==> src/rtl/apb_slave_pkg.sv <==
// apb_slave_regfile shared types and constants.
// FSM state encoding, counter width, bus widths.
package apb_slave_pkg;

    typedef enum logic [1:0] {
        IDLE,
        ACCESS_WAIT,
        ACCESS_DONE
    } apb_slv_state_e;

    localparam int CNT_W  = 4;
    localparam int APB_AW = 8;
    localparam int APB_DW = 8;

endpackage

==> src/rtl/apb_slave_if.sv <==
// APB completer-side bus bundle.
// master drives the request, slave drives the response.
interface apb_slave_if
    import apb_slave_pkg::*;
#(
    parameter int AW = APB_AW,
    parameter int DW = APB_DW
) ();

    logic          psel;
    logic          penable;
    logic          pwrite;
    logic [AW-1:0] paddr;
    logic [DW-1:0] pwdata;
    logic [DW-1:0] prdata;
    logic          pready;
    logic          pslverr;

    modport master (
        output psel, penable, pwrite, paddr, pwdata,
        input  prdata, pready, pslverr
    );

    modport slave (
        input  psel, penable, pwrite, paddr, pwdata,
        output prdata, pready, pslverr
    );

endinterface

==> src/rtl/apb_regfile_mem.sv <==
// DEPTH x DW register storage.
// Sync write and clear, combinational read.
module apb_regfile_mem #(
    parameter int DW    = 8,
    parameter int DEPTH = 64,
    parameter int IW    = (DEPTH > 1) ? $clog2(DEPTH) : 1
) (
    input  logic          pclk,
    input  logic          presetn,
    input  logic          we,
    input  logic [IW-1:0] waddr,
    input  logic [DW-1:0] wdata,
    input  logic [IW-1:0] raddr,
    output logic [DW-1:0] rdata
);

    logic [DW-1:0] mem [DEPTH];

    // Clear on reset, otherwise commit the write.
    always_ff @(posedge pclk) begin
        if (!presetn) begin
            for (int i = 0; i < DEPTH; i++) begin
                mem[i] <= '0;
            end
        end else if (we) begin
            mem[waddr] <= wdata;
        end
    end

    assign rdata = mem[raddr];

endmodule

==> src/rtl/apb_slave_regfile.sv <==
// APB completer with register file and wait states.
// Registered responses; out-of-range addresses flag pslverr.
module apb_slave_regfile
    import apb_slave_pkg::*;
#(
    parameter int AW          = APB_AW,
    parameter int DW          = APB_DW,
    parameter int DEPTH       = 64,
    parameter int WAIT_CYCLES = 0
) (
    input  logic       pclk,
    input  logic       presetn,
    apb_slave_if.slave bus
);

    localparam int IW = (DEPTH > 1) ? $clog2(DEPTH) : 1;
    localparam logic [AW:0] DEPTH_W = (AW+1)'(DEPTH);
    localparam logic [CNT_W-1:0] WAIT_LD = CNT_W'(WAIT_CYCLES);

    apb_slv_state_e state_q, state_d;
    logic [CNT_W-1:0] cnt_q, cnt_d;
    logic [IW-1:0]    addr_q, addr_d;
    logic             wr_q, wr_d;
    logic             err_q, err_d;
    logic [DW-1:0]    wdata_q, wdata_d;
    logic [DW-1:0]    prdata_q, prdata_d;
    logic             pready_q, pready_d;
    logic             pslverr_q, pslverr_d;

    logic          setup;
    logic          err_in;
    logic          we;
    logic [IW-1:0] raddr;
    logic [DW-1:0] rdata;

    assign setup  = bus.psel & ~bus.penable;
    assign err_in = {1'b0, bus.paddr} >= DEPTH_W;
    assign we     = (state_q == ACCESS_DONE) & wr_q & ~err_q;
    assign raddr  = (state_q == IDLE) ? bus.paddr[IW-1:0] : addr_q;

    apb_regfile_mem #(
        .DW    (DW),
        .DEPTH (DEPTH),
        .IW    (IW)
    ) u_mem (
        .pclk    (pclk),
        .presetn (presetn),
        .we      (we),
        .waddr   (addr_q),
        .wdata   (wdata_q),
        .raddr   (raddr),
        .rdata   (rdata)
    );

    // Next state and next registered response.
    always_comb begin
        state_d   = state_q;
        cnt_d     = cnt_q;
        addr_d    = addr_q;
        wr_d      = wr_q;
        err_d     = err_q;
        wdata_d   = wdata_q;
        prdata_d  = '0;
        pready_d  = 1'b0;
        pslverr_d = 1'b0;
        unique case (state_q)
            IDLE: begin
                if (setup) begin
                    addr_d  = bus.paddr[IW-1:0];
                    wr_d    = bus.pwrite;
                    err_d   = err_in;
                    wdata_d = bus.pwdata;
                    if (WAIT_CYCLES == 0) begin
                        state_d   = ACCESS_DONE;
                        pready_d  = 1'b1;
                        pslverr_d = err_in;
                        if (!bus.pwrite && !err_in) begin
                            prdata_d = rdata;
                        end
                    end else begin
                        state_d = ACCESS_WAIT;
                        cnt_d   = WAIT_LD;
                    end
                end
            end
            ACCESS_WAIT: begin
                if (!bus.psel) begin
                    state_d = IDLE;
                    cnt_d   = '0;
                end else if (bus.penable) begin
                    if (cnt_q == CNT_W'(1)) begin
                        state_d   = ACCESS_DONE;
                        cnt_d     = '0;
                        pready_d  = 1'b1;
                        pslverr_d = err_q;
                        if (!wr_q && !err_q) begin
                            prdata_d = rdata;
                        end
                    end else begin
                        cnt_d = cnt_q - CNT_W'(1);
                    end
                end
            end
            ACCESS_DONE: begin
                state_d = IDLE;
            end
            default: begin
                state_d = IDLE;
            end
        endcase
    end

    // State and response registers; reset wins over any transfer.
    always_ff @(posedge pclk) begin
        if (!presetn) begin
            state_q   <= IDLE;
            cnt_q     <= '0;
            addr_q    <= '0;
            wr_q      <= 1'b0;
            err_q     <= 1'b0;
            wdata_q   <= '0;
            prdata_q  <= '0;
            pready_q  <= 1'b0;
            pslverr_q <= 1'b0;
        end else begin
            state_q   <= state_d;
            cnt_q     <= cnt_d;
            addr_q    <= addr_d;
            wr_q      <= wr_d;
            err_q     <= err_d;
            wdata_q   <= wdata_d;
            prdata_q  <= prdata_d;
            pready_q  <= pready_d;
            pslverr_q <= pslverr_d;
        end
    end

    assign bus.prdata  = prdata_q;
    assign bus.pready  = pready_q;
    assign bus.pslverr = pslverr_q;

endmodule

==> src/flat_wrapper.sv <==
// flat-port wrapper written by rule: the top's interface ports become plain ports
module apb_slave_regfile_flat import apb_slave_pkg::*;
#(
    parameter int AW          = APB_AW,
    parameter int DW          = APB_DW,
    parameter int DEPTH       = 64,
    parameter int WAIT_CYCLES = 0
)
  (pclk, presetn, bus_psel, bus_penable, bus_pwrite, bus_paddr, bus_pwdata, bus_prdata, bus_pready, bus_pslverr);
  apb_slave_if #(.AW(AW), .DW(DW)) bus_i ();
  input  logic pclk;
  input  logic presetn;
  input wire logic [$bits(bus_i.psel)-1:0] bus_psel;
  input wire logic [$bits(bus_i.penable)-1:0] bus_penable;
  input wire logic [$bits(bus_i.pwrite)-1:0] bus_pwrite;
  input wire logic [$bits(bus_i.paddr)-1:0] bus_paddr;
  input wire logic [$bits(bus_i.pwdata)-1:0] bus_pwdata;
  output wire logic [$bits(bus_i.prdata)-1:0] bus_prdata;
  output wire logic [$bits(bus_i.pready)-1:0] bus_pready;
  output wire logic [$bits(bus_i.pslverr)-1:0] bus_pslverr;
  assign bus_i.psel = bus_psel;
  assign bus_i.penable = bus_penable;
  assign bus_i.pwrite = bus_pwrite;
  assign bus_i.paddr = bus_paddr;
  assign bus_i.pwdata = bus_pwdata;
  assign bus_prdata = bus_i.prdata;
  assign bus_pready = bus_i.pready;
  assign bus_pslverr = bus_i.pslverr;
  apb_slave_regfile #(.AW(AW), .DW(DW), .DEPTH(DEPTH), .WAIT_CYCLES(WAIT_CYCLES)) u_core (.pclk(pclk), .presetn(presetn), .bus(bus_i));
endmodule
==> config.mk <==
export PLATFORM = ihp-sg13g2
export DESIGN_NAME = apb_slave_regfile_flat
export DESIGN_NICKNAME = d
export VERILOG_FILES = /design/src/rtl/apb_slave_pkg.sv /design/src/rtl/apb_slave_if.sv /design/src/rtl/apb_regfile_mem.sv /design/src/rtl/apb_slave_regfile.sv /design/src/flat_wrapper.sv
export SDC_FILE = /design/constraint.sdc
export NUM_CORES = 1
export LEC_CHECK = 0
export ABC_AREA = 1
export BUFFER_PORTS_ARGS = -buffer_cell sg13g2_buf_2
export CAP_MARGIN = 10
export CORE_MARGIN = 30
export CORE_UTILIZATION = 65
export CTS_CLUSTER_DIAMETER = 120
export DETAILED_ROUTE_END_ITERATION = 8
export PLACE_DENSITY = 0.85
export SYNTH_ARGS = -nofsm -noshare
export SYNTH_HDL_FRONTEND = slang
export SYNTH_SLANG_ARGS = --single-unit
==> constraint.sdc <==
create_clock -name pclk -period 3 [get_ports pclk]
set_clock_uncertainty 0.2 [all_clocks]
set_input_delay 0 -clock pclk [delete_from_list [all_inputs] [get_ports pclk]]
set_output_delay 0 -clock pclk [all_outputs]
set_load 0.01 [all_outputs]
# After elaboration in Yosys (flattened, before gate mapping)
# Memories as Yosys holds them, arrays and structs flattened.
# Cells that the tools add are included.
[totals] regBits=32 latch_bits=0 mem_bits_rw=512 mem_bits_ro=0 in_bits=21 output_inout_bits=10 word_cells=68 mem_count=1
[memory_table] name="u_core.u_mem.mem" words=64 word_bits=8 rd=1 rd_ports_with_merged_regs=0 wr=64 line="apb_regfile_mem.sv:17" text="logic [DW-1:0] mem [DEPTH];"
[op_classes] n_addsub=1 multipliers=0 n_div=0 order_cmp=1 eq_ne=7 shift=0 n_mux=33 bitwise_logic=5 n_reduce_logical=11
[ops] operator="two-way mux 8 bit" n=7
[ops] operator="one-hot mux 8 bit (2 select lines)" n=1
[ops] operator="two-way mux 1 bit" n=13
[ops] operator="two-way mux 4 bit" n=3
[ops] operator="two-way mux 6 bit" n=2
[ops] operator=">= comparator 8 x 7 -> 1 bit (second input constant)" n=1
[ops] operator="two-way mux 2 bit" n=4
[ops] operator="OR reduction 8 bit" n=1
[ops] operator="== test 4 x 1 -> 1 bit (second input constant)" n=1
[ops] operator="logical NOT 1 bit" n=4
[ops] operator="!= test 2 x 1 -> 1 bit (second input constant)" n=2
[ops] operator="one-hot mux 1 bit (2 select lines)" n=2
[ops] operator="one-hot mux 2 bit (2 select lines)" n=1
[ops] operator="AND reduction 2 bit" n=2
[ops] operator="subtractor 4 x 1 -> 4 bit (second input constant)" n=1
[ops] operator="bitwise AND 1 bit" n=3
[ops] operator="!= test 3 x 2 -> 1 bit (second input constant)" n=1
[ops] operator="!= test 3 bit (second input constant)" n=1
[ops] operator="AND reduction 3 bit" n=1
[ops] operator="== test 2 x 1 -> 1 bit (second input constant)" n=1
[ops] operator="== test 2 bit (second input constant)" n=1
[ops] operator="logical AND 1 bit" n=2
[ops] operator="logical NOT 2 bit" n=1
[ops] operator="NOT 1 bit" n=2

# Longest topological paths before layout
# Gate-level depths: netlist (run 1).
[depth] word_depth=8 mapped_depth=18 ltp_nobuf=13

# Hierarchy
# A second synthesis (run 1) with hierarchy kept.
[unflattened] cells_unflattened=3308 hier_area_um2=51721.3
[by_module_without_submodules] module="apb_regfile_mem" instances=1 cells_per_inst=3188 area_per_inst_um2=49504.1 seq_area_each_um2=25082.3
[by_module_without_submodules] module="apb_slave_regfile" instances=1 cells_per_inst=120 area_per_inst_um2=2217.2 seq_area_each_um2=1322.7

# Least setup slack after synthesis (run 1)
# No wires, ideal clock.
[synth_path] path_kind="reg-to-reg" start="register u_core.state_q[1]" end="register u_core.prdata_q[6] (netlist: u_core.bus.prdata[6])" setup_time_ps=118 arrival_ps=1209 required_time_ps=2682 setup_slack_ps=1473 stages_incl_launch_ff=18 path_buffers=6 period_less_slack_ps=1527 path_cell_list="dfrbpq_1 -> buf_16 -> inv_16 -> nand2_2 -> buf_8 -> nand2_2 -> buf_16 -> inv_4 -> buf_16 -> buf_16 -> buf_16 -> nand3_1 -> nand3_1 -> nand3_1 -> nand3_1 -> nand3_1 -> nand2_1 -> nor2b_2"
[synth_via] elab_chain_cells=8 elab_cells_between_ends=11 cone_classes="eq/ne: 1; mux: 8; reduce/logical: 1; memory: 1"
[synth_lines] item="start, declared" line="apb_slave_regfile.sv:20" text="apb_slv_state_e state_q, state_d;"
[synth_lines] item="start signal, assigned" line="apb_slave_regfile.sv:126" text="state_q <= state_d;"
[synth_lines] item="logical NOT 2 bit" line="apb_slave_regfile.sv:39, apb_slave_regfile.sv:66"
[synth_lines] item="two-way mux 6 bit" line="apb_slave_regfile.sv:39" text="assign raddr = (state_q == IDLE) ? bus.paddr[IW-1:0] : addr_q;"
[synth_lines] item="memory read (64 x 8 bit)"
[synth_lines] item="two-way mux 8 bit" line="apb_slave_regfile.sv:96" text="if (!wr_q && !err_q) begin"
[synth_lines] item="two-way mux 8 bit" line="apb_slave_regfile.sv:91" text="if (cnt_q == CNT_W'(1)) begin"
[synth_lines] item="two-way mux 8 bit" line="apb_slave_regfile.sv:90" text="end else if (bus.penable) begin"
[synth_lines] item="two-way mux 8 bit" line="apb_slave_regfile.sv:87" text="if (!bus.psel) begin"
[synth_lines] item="one-hot mux 8 bit (2 select lines) (*)" line="apb_slave_regfile.sv:66" text="unique case (state_q)"
[synth_lines] item="end signal, assigned" line="apb_slave_regfile.sv:132" text="prdata_q <= prdata_d;"
[synth_lines] item="end, declared" line="apb_slave_regfile.sv:26" text="logic [DW-1:0] prdata_q, prdata_d;"
# Every way passes the cells marked *; elsewhere a longest branch is shown, timed or not.
# A chain may end at the register's enable or synchronous reset.

# Worst setup path in the final report (run 1)
[layout_path] start="register u_core.state_q[1]" end="register u_core.addr_q[2]"
[layout_via] elab_chain_cells=2
[layout_lines] item="logical NOT 2 bit" line="apb_slave_regfile.sv:66"
[layout_lines] item="AND reduction 2 bit (no line)"
[layout_lines] item="end signal, assigned" line="apb_slave_regfile.sv:128" text="addr_q <= addr_d;"
[layout_lines] item="end, declared" line="apb_slave_regfile.sv:22" text="logic [IW-1:0] addr_q, addr_d;"
# No other way between the ends.

==> results of run 1 <==
==> cell usage after synthesis <==
library cell,n
tiehi,1
inv_2,17
nand3_1,490
a21oi_1,58
inv_8,1
nor4_2,2
inv_16,1
buf_8,41
nand3b_1,58
inv_4,2
dfrbpq_1,539
nand2_1,710
nor2_2,59
buf_4,35
buf_2,108
nor2b_2,1
a21o_1,2
nand2_2,7
inv_1,143
nor2_1,104
nand2b_1,159
o21ai_1,574
a22oi_1,1
buf_1,77
nor3_2,1
nor3_1,8
buf_16,10
==> registers in the layout (all words and copies together) (netlist names) <==
register            flops
u_core.state_q          1
u_core.bus.pready       1
u_core.addr_q           6
u_core.bus.prdata       8
u_core.wr_q             1
u_core.err_q            1
u_core.u_mem.mem      512
u_core.wdata_q          8
u_core.bus.pslverr      1
==> repair_timing <==
| item | CTS | global route |
|---|---|---|
| hold buffers | 61 | 0 |
| hold endpoints to repair | 25 | 0 |
| setup buffers | 0 | 0 |
==> routing by layer <==
metal	routed length, microns	share of wire	GRT usage	vias up
Metal1	-	-	-	12000
Metal2	57800	0.47	0.343	12200
Metal3	52300	0.42	0.210	1776
Metal4	13100	0.11	0.0162	33
Metal5	280	0.0023	0	-
==> cell type report <==
cell class | count | area, sq um | share of cell area
multi-input cells | 2234 | 19200 | 0.329
tie cells | 539 | 3910 | 0.0671
inverters | 164 | 976 | 0.0167
repair buffers | 381 | 3400 | 0.0584
clock buffers | 98 | 4420 | 0.0759
flip-flops and latches | 539 | 26400 | 0.453
==> where the power goes <==
| group | internal [uW] | total [uW] | switching (uW) |
|---|---|---|---|
| combinational | 254 | 979 | 725 |
| clock | 4710 | 7010 | 2300 |
| sequential | 9750 | 9760 | 7.09 |
| total | 14700 | 17800 | 3030 |
==> cell families (layout without fill, tap and decap cells) <==
group | count (synthesis) | after routing | synth area share
other | 1 | 539 | 0.000145
buffers and inverters | 435 | 643 | 0.0888
flip-flops | 539 | 539 | 0.528
AO/OA/AOI/OAI | 635 | 635 | 0.115
AND/OR/NAND/NOR | 1599 | 1599 | 0.268
==> through the flow <==
step,setup WS [ns],hold slack [ns],power (uW),area [sq um]
floorplan,1.47,-0.101,10500,53900
global placement,0.480,-0.0360,10700,52900
detailed placement,0.413,-0.0278,10700,52900
CTS,0.353,0.0875,17600,58300
global route,0.104,0.0978,18000,58300
finish,0.135,0.0825,17800,58300
==> worst max-delay path: stages (launching register included) <==
cell	delay, ns
dfrbpq_1	0.27
buf_1	0.23
nor3_2	0.15
nand2_1	0.12
dlygate4sd3_1	0.48
inv_4	0.07
buf_1	0.16
nand2_1	0.16
dlygate4sd3_1	0.45
o21ai_1	0.05
dlygate4sd3_1	0.40
==> how the worst max path moves through the flow <==
stage	slack, ns	endpoint	startpoint
after floorplan	1.47	u_core.bus.prdata[6]$_SDFF_PN0_	u_core.state_q[1]$_SDFFE_PN0P_
after global placement	0.48	u_core.bus.prdata[6]$_SDFF_PN0_	u_core.state_q[1]$_SDFFE_PN0P_
after detailed placement	0.41	u_core.bus.prdata[6]$_SDFF_PN0_	u_core.state_q[1]$_SDFFE_PN0P_
after CTS	0.35	u_core.bus.prdata[0]$_SDFF_PN0_	u_core.state_q[1]$_SDFFE_PN0P_
after global routing	0.10	u_core.addr_q[2]$_SDFFE_PN0P_	u_core.state_q[1]$_SDFFE_PN0P_
final	0.14	u_core.addr_q[2]$_SDFFE_PN0P_	u_core.state_q[1]$_SDFFE_PN0P_
==> out/qor.yml, run 1 <==
run_status:
  status: "complete, but fails checks"
  violations: "fanout limit"
sta:
  slew_headroom: 0.764
  finalCritPeriodShare: 0.955
  worstMarginPinSlew_ns: 0.592
  rsz0062_at_grt: "false"
  fin_setup_tns_ns: 0
  hold_viol_final: 0
  drv_fanout: 1
  period_needed_ns: 2.86
  finalMaxSlewViolations: 0
  setup_viol: 0
  fmax_ghz: 0.349
grt:
  grt_use_total: 0.139
  grt_pass1_vias: 24700
  antenna_found_initial: 0
  grt_max_degree: 17
  grt.overflow.total: 0
  grt_pass1_wl_mm: 184
yosys:
  yosysWarningCount: 1
  synth_seq_cells: 539
  netlist.area_leader.share: 0.528
  syn_area_sq_um: 50000
  synth.distinct_cells: 27
  synth_cells: 3209
  synth_seq_area_share: 0.528
  synth_top_cell_by_area: "dfrbpq_1"
  synth_area_leaders: "dfrbpq_1, o21ai_1, nand2_1, nand3_1, nand2b_1"
  avgSynthCellArea_sq_um: 15.6
finish:
  mostFrequentLayoutCells: "nand2_1, o21ai_1, dfrbpq_1, tiehi, nand3_1"
  nFillCells: 3041
  final_core_util: 0.763
  drive_above_1_share: 0.0594
  layout.nets: 3965
  final_common_cell: "nand2_1"
  area_delta_synth_final_pct: 16.5
  finalNonFillerCells: 3955
  antennaDiodeCount: 0
detailed_routing:
  routed_wl_mm: 123
  vias: 26000
  drc: 0
  viasPerCell: 6.57
  drt_pass1_iterations: 5
  wl_per_cell_microns: 31.2
  final_antenna_net_count: 0
  drt_iter0_drc: 2197
critical_path:
  timing.rr.end: "u_core.addr_q[2]$_SDFFE_PN0P_"
  required_ns: 3.10
  path_max_fanout: 8
  crit_path_end_kind: "flop"
  timing.rr.start: "u_core.state_q[1]$_SDFFE_PN0P_"
  path_class: "flop to flop"
  start_kind: "flop"
  ff2ff_path_depth: 10
  critical_path_arrival_ns: 2.96
  rrSetupSlack_ns: 0.14
hold_path:
  min_path_cells: 2
  min_path_type: "flop to flop"
  hp-start: "u_core.u_mem.mem[41][7]$_SDFFCE_PN0P_"
  min_to: "u_core.u_mem.mem[41][7]$_SDFFCE_PN0P_"
placed_design:
  place_hpwl_mm: 86.9
  place.gp.congestion: 0.525
  placed_cells: 3796
  place.port_buffers: 30
floorplanning:
  rows: 73
  die_x_microns: 337
  pin_count: 31
  n_tap_cell: 0
  start_util: 0.655
  die_y_microns: 337
  dieArea_sq_um: 114000
  core_region_area_sq_um: 76400
pwr:
  max-vdd-ir-drop_v: 0.0133
  power_density_nw_per_um2: 305
  power_leakage_uw: 1.53
clock_tree:
  cts_tree: "built"
  insertion_delay_ns: 0.42
  clockBufferDepth: 3
  clock-sinks: 539
  clockRootBuffer: "buf_8"
  htree_levels: 4
  path_clk_slew_ns: 0.03
  cts_buffers: 85
  cts_resized: 0
job:
  cap_violations: 0
Note: power is estimated with default switching activity, not from simulation.
==> inputs of run 2 (changes only) <==
- REMOVE_ABC_BUFFERS: default -> 1
==> run 2 against run 1 <==
Compared with the run above: the flow still finishes with violations (fanout limit); flip-flop and latch count is the same; first-iteration DRC count rose by 7.2%; largest power group unchanged; combinational power shrank 0.8%; non-clock buffer count shrank 19; worst hold slack improved by 0.0054 ns; via count is 0.70% lower.
==> out/qor.yml, run 2 (synthesis results as in run 1) <==
run_status:
  status: "complete, but fails checks"
  violations: "fanout limit"
finish:
  largest_reg_flops: 512
  mostFrequentLayoutCells: "nand2_1, o21ai_1, dfrbpq_1, tiehi, nand3_1"
  layout.nets: 3946
  postLayoutCellArea_sq_um: 58100
  final_common_cell: "nand2_1"
  antennaDiodeCount: 0
  drive_above_1_share: 0.0602
  area_delta_synth_final_pct: 16.1
  top_register: "u_core.u_mem.mem"
sta:
  worstMarginPinSlew_ns: 0.603
  hold_viol_final: 0
  setup_viol: 0
  whs_ns: 0.0880
  drv_fanout: 1
  fmax_ghz: 0.361
  finalMaxSlewViolations: 0
  slew_headroom: 0.760
  rsz0062_at_grt: "false"
  finalCritPeriodShare: 0.923
  period_needed_ns: 2.77
pwr:
  power_density_nw_per_um2: 305
  p_switching_uw: 3010
  p_int_uw: 14700
  power_leakage_uw: 1.52
  max-vdd-ir-drop_v: 0.0105
  clock_power_share: 0.395
  pwr-share-seq: 0.551
  p_sw_frac: 0.170
  combPwrFrac: 0.055
clock_tree:
  insertion_delay_ns: 0.41
  cts_setup_buffers: 0
  cts_tree: "built"
  path_clk_slew_ns: 0.02
  clockBufferDepth: 3
  htree_levels: 4
  cts_buffers: 85
  cts_hold_buffers: 53
  cts_resized: 0
  clockRootBuffer: "buf_8"
  clock-sinks: 539
detailed_routing:
  drt_iter0_drc: 2356
  final_antenna_net_count: 0
  wl_per_cell_microns: 30.5
  viasPerCell: 6.55
  drt_pass1_iterations: 5
  dr_wl_metal4_mm: 12.7
  drc: 0
  routed_wl_mm: 120
  wl_metal2_mm: 57.4
  vias: 25800
  wl_metal3_mm: 49.4
floorplanning:
  die_x_microns: 337
  pin_count: 31
  dieArea_sq_um: 114000
  rows: 73
  n_tap_cell: 0
  start_util: 0.655
  core_region_area_sq_um: 76400
  die_y_microns: 337
placed_design:
  placed_area_sq_um: 52800
  place.gp.congestion: 0.542
  place_hpwl_mm: 86.1
  place.port_buffers: 30
critical_path:
  crit_path_end_kind: "flop"
  path_class: "flop to flop"
  max_stage_delay_ns: 0.32
  path_buf_inv: 5
  crit_family: "buffers and inverters"
  path_max_fanout: 8
  critical_path_arrival_ns: 2.82
  cpMaxStageDelayCell: "dfrbpq_1"
  crit_path_cell_trace: "buf_1 > nand2_2 > buf_1 > buf_1 > buf_1 > buf_1 > nand3_1 > nand3_1 > nand2_1 > nand2_1 > nand3_1 > nand3_1 > nand3_1 > a21oi_1"
  start_kind: "flop"
  required_ns: 3.05
grt:
  grt_max_degree: 17
  grt.overflow.total: 0
  antenna_found_initial: 0
  grt_pass1_wl_mm: 181
  grt_use_total: 0.135
  grt_pass1_vias: 24600
job:
  cap_violations: 0
hold_path:
  min_path_type: "flop to flop"
[run 2: cell count changes in the layout (fill, tap and decap cells not counted)]
| cell | before | now |
|---|---|---|
| buf_1 | 274 | 261 |
| dlygate4sd3_1 | 61 | 53 |
| buf_4 | 0 | 2 |
[run 2: layout make-up]
type	instances	area [sq um]
sequential	539	26400
multi-input combinational	2234	19200
fill	3162	18300
clock buffer	98	4420
tie	539	3910
timing repair buffer	362	3210
inverter	164	976
[run 2: final timing paths]
kind,to,slack (ns),cells after the start,start
setup reg to reg,u_core.bus.prdata[2]$_SDFF_PN0_,0.23,14,u_core.state_q[1]$_SDFFE_PN0P_
hold reg to reg,u_core.u_mem.mem[61][5]$_SDFFCE_PN0P_,0.09,2,u_core.u_mem.mem[61][5]$_SDFFCE_PN0P_
setup / recovery,u_core.bus.prdata[2]$_SDFF_PN0_,0.23,14,u_core.state_q[1]$_SDFFE_PN0P_
hold / removal,u_core.u_mem.mem[61][5]$_SDFFCE_PN0P_,0.09,2,u_core.u_mem.mem[61][5]$_SDFFCE_PN0P_
[run 2: worst register-to-register path, delay by kind of cell (launching register included)]
| family | cells | stage delay [ns] |
|---|---|---|
| buffers and inverters | 5 | 1.16 |
| flip-flops | 1 | 0.32 |
| AND/OR/NAND/NOR | 8 | 0.79 |
| AO/OA/AOI/OAI | 1 | 0.15 |
[run 2: metal layers]
layer / global-route usage / part of all wire / vias to the layer above
Metal1: - / - / 11900
Metal2: 0.338 / 0.48 / 12000
Metal3: 0.200 / 0.41 / 1820
Metal4: 0.0164 / 0.11 / 48
Metal5: 0.00117 / 0.0052 / -
[run 2: power groups by stage]
| stage | combinational, uW | clock, uW | sequential (uW) |
|---|---|---|---|
| floorplan | 546 | 0 | 9840 |
| finish | 971 | 7000 | 9760 |
| detailed placement | 864 | 0 | 9840 |
| global placement | 849 | 0 | 9840 |
| CTS | 913 | 6960 | 9760 |
| global route | 1050 | 7240 | 9760 |
[run 2: metrics by stage]
stage	utilization	instances	setup WS (ns)	total power (uW)	setup TNS, ns
after floorplan	-	3476	-0.977	10400	-7.50
after global placement	0.691	3785	0.435	10700	0
after detailed placement	0.691	3785	0.399	10700	0
after CTS	0.760	3936	0.371	17600	0
after global routing	0.760	3936	0.114	18000	0
final	0.760	3936	0.232	17700	0
==> inputs of run 3 (changes only) <==
- CTS_BUF_LIST: default -> sg13g2_buf_8
==> run 3 against run 2 <==
Compared with the run above: wire length decreased by 3.5%; the run still ends with fanout limit unresolved; via count decreased by 2.2%; power decreased by 16%.
==> out/qor.yml, run 3 (synthesis results as in run 1) <==
finish:
  largest_reg_flops: 512
  area_delta_synth_final_pct: 11.7
  final_common_cell: "nand2_1"
  postLayoutCellArea_sq_um: 55800
  top_register: "u_core.u_mem.mem"
  finalNonFillerCells: 3929
  mostFrequentLayoutCells: "nand2_1, o21ai_1, dfrbpq_1, tiehi, nand3_1"
  drive_above_1_share: 0.0603
  layout.nets: 3939
  antennaDiodeCount: 0
  nFillCells: 3439
sta:
  period_needed_ns: 2.67
  hold_viol_final: 0
  rsz0062_at_grt: "false"
  slew_headroom: 0.757
  worstMarginPinSlew_ns: 0.609
  fmax_ghz: 0.374
  finalMaxSlewViolations: 0
  setup_viol: 0
  whs_ns: 0.0881
  drv_fanout: 1
  finalCritPeriodShare: 0.891
floorplanning:
  rows: 73
  start_util: 0.655
  die_x_microns: 337
  core_region_area_sq_um: 76400
  pin_count: 31
  dieArea_sq_um: 114000
  die_y_microns: 337
  n_tap_cell: 0
detailed_routing:
  viasPerCell: 6.42
  wl_per_cell_microns: 29.5
  drt_pass1_iterations: 5
  vias: 25200
  drt_iter0_drc: 2180
  final_antenna_net_count: 0
  drc: 0
  routed_wl_mm: 116
clock_tree:
  cts_buffers: 85
  htree_levels: 4
  clock-sinks: 539
  cts_tree: "built"
  path_clk_slew_ns: 0.03
  clockBufferDepth: 3
  clockRootBuffer: "buf_8"
  cts_setup_buffers: 0
  insertion_delay_ns: 0.35
critical_path:
  crit_path_end_kind: "flop"
  critical_path_arrival_ns: 2.70
  cpMaxStageDelayCell: "dfrbpq_1"
  start_kind: "flop"
  path_max_fanout: 8
  max_stage_delay_ns: 0.37
  ff2ff_path_depth: 15
  required_ns: 3.02
  path_class: "flop to flop"
  crit_path_cell_trace: "buf_1 > nand2_2 > nand2_2 > buf_1 > buf_1 > buf_1 > buf_1 > a21oi_1 > o21ai_1 > nand3_1 > nand3_1 > nand3_1 > nand2_1 > nor2_1 > nor2_1"
  cpMostUsedCell: "buf_1"
run_status:
  violations: "fanout limit"
  status: "complete, but fails checks"
placed_design:
  placed_cells: 3785
  place_hpwl_mm: 86.1
  place.port_buffers: 30
  place.gp.congestion: 0.542
  placed_area_sq_um: 52800
job:
  cap_violations: 0
grt:
  grt.overflow.total: 0
  antenna_found_initial: 0
  grt_pass1_wl_mm: 175
  grt_max_degree: 17
  grt_pass1_vias: 24200
  grt_use_total: 0.130
pwr:
  power_leakage_uw: 1.58
  power_density_nw_per_um2: 267
  max-vdd-ir-drop_v: 0.00669
hold_path:
  min_path_type: "flop to flop"
  min_path_cells: 2
-- run 3: report_power, final --
part	switching, uW	internal (uW)
Sequential	7.58	9730
Clock	1860	2380
Combinational	706	245
-- run 3: stage by stage --
| stage | total power (uW) | utilization | setup TNS (ns) | worst slack, ns |
|---|---|---|---|---|
| finish | 14900 | 0.731 | 0 | 0.327 |
| global route | 15200 | 0.731 | 0 | 0.138 |
| CTS | 14900 | 0.731 | 0 | 0.379 |
| detailed placement | 10700 | 0.691 | 0 | 0.399 |
| global placement | 10700 | 0.691 | 0 | 0.435 |
| floorplan | 10400 | - | -7.50 | -0.977 |
-- run 3: final timing paths --
kind | from | end | slack, ns
worst min register to register | u_core.u_mem.mem[35][0]$_SDFFCE_PN0P_ | u_core.u_mem.mem[35][0]$_SDFFCE_PN0P_ | 0.09
worst max-delay path | u_core.state_q[1]$_SDFFE_PN0P_ | u_core.bus.prdata[7]$_SDFF_PN0_ | 0.33
worst min-delay path | u_core.u_mem.mem[35][0]$_SDFFCE_PN0P_ | u_core.u_mem.mem[35][0]$_SDFFCE_PN0P_ | 0.09
worst max register to register | u_core.state_q[1]$_SDFFE_PN0P_ | u_core.bus.prdata[7]$_SDFF_PN0_ | 0.33
-- run 3: critical path, delay by kind of cell (launching register included) --
| family | cells | cell delay [ns] |
|---|---|---|
| flip-flops | 1 | 0.37 |
| AND/OR/NAND/NOR | 8 | 0.93 |
| AO/OA/AOI/OAI | 2 | 0.15 |
| buffers and inverters | 5 | 0.89 |
-- run 3: area by class of cell --
| class | instances | area, sq um | share of cell area |
|---|---|---|---|
| clock buffers | 97 | 2290 | 0.0410 |
| clock inverters | 1 | 10.9 | 0.000195 |
| multi-input cells | 2234 | 19200 | 0.343 |
| inverters | 164 | 976 | 0.0175 |
| flip-flops and latches | 539 | 26400 | 0.473 |
| repair buffers | 355 | 3090 | 0.0554 |
| tie cells | 539 | 3910 | 0.0700 |
-- run 3: repair_timing --
action                    in CTS  in global routing
hold buffers                  46                  0
hold endpoints to repair      24                  0
resized for setup              0                  0
-- run 3: metal layers --
metal,up-vias,GRT usage,wire (microns)
Metal5,-,0.000602,483
Metal4,52,0.0129,11300
Metal3,1532,0.198,49000
Metal2,11700,0.324,55200
Metal1,11900,-,-
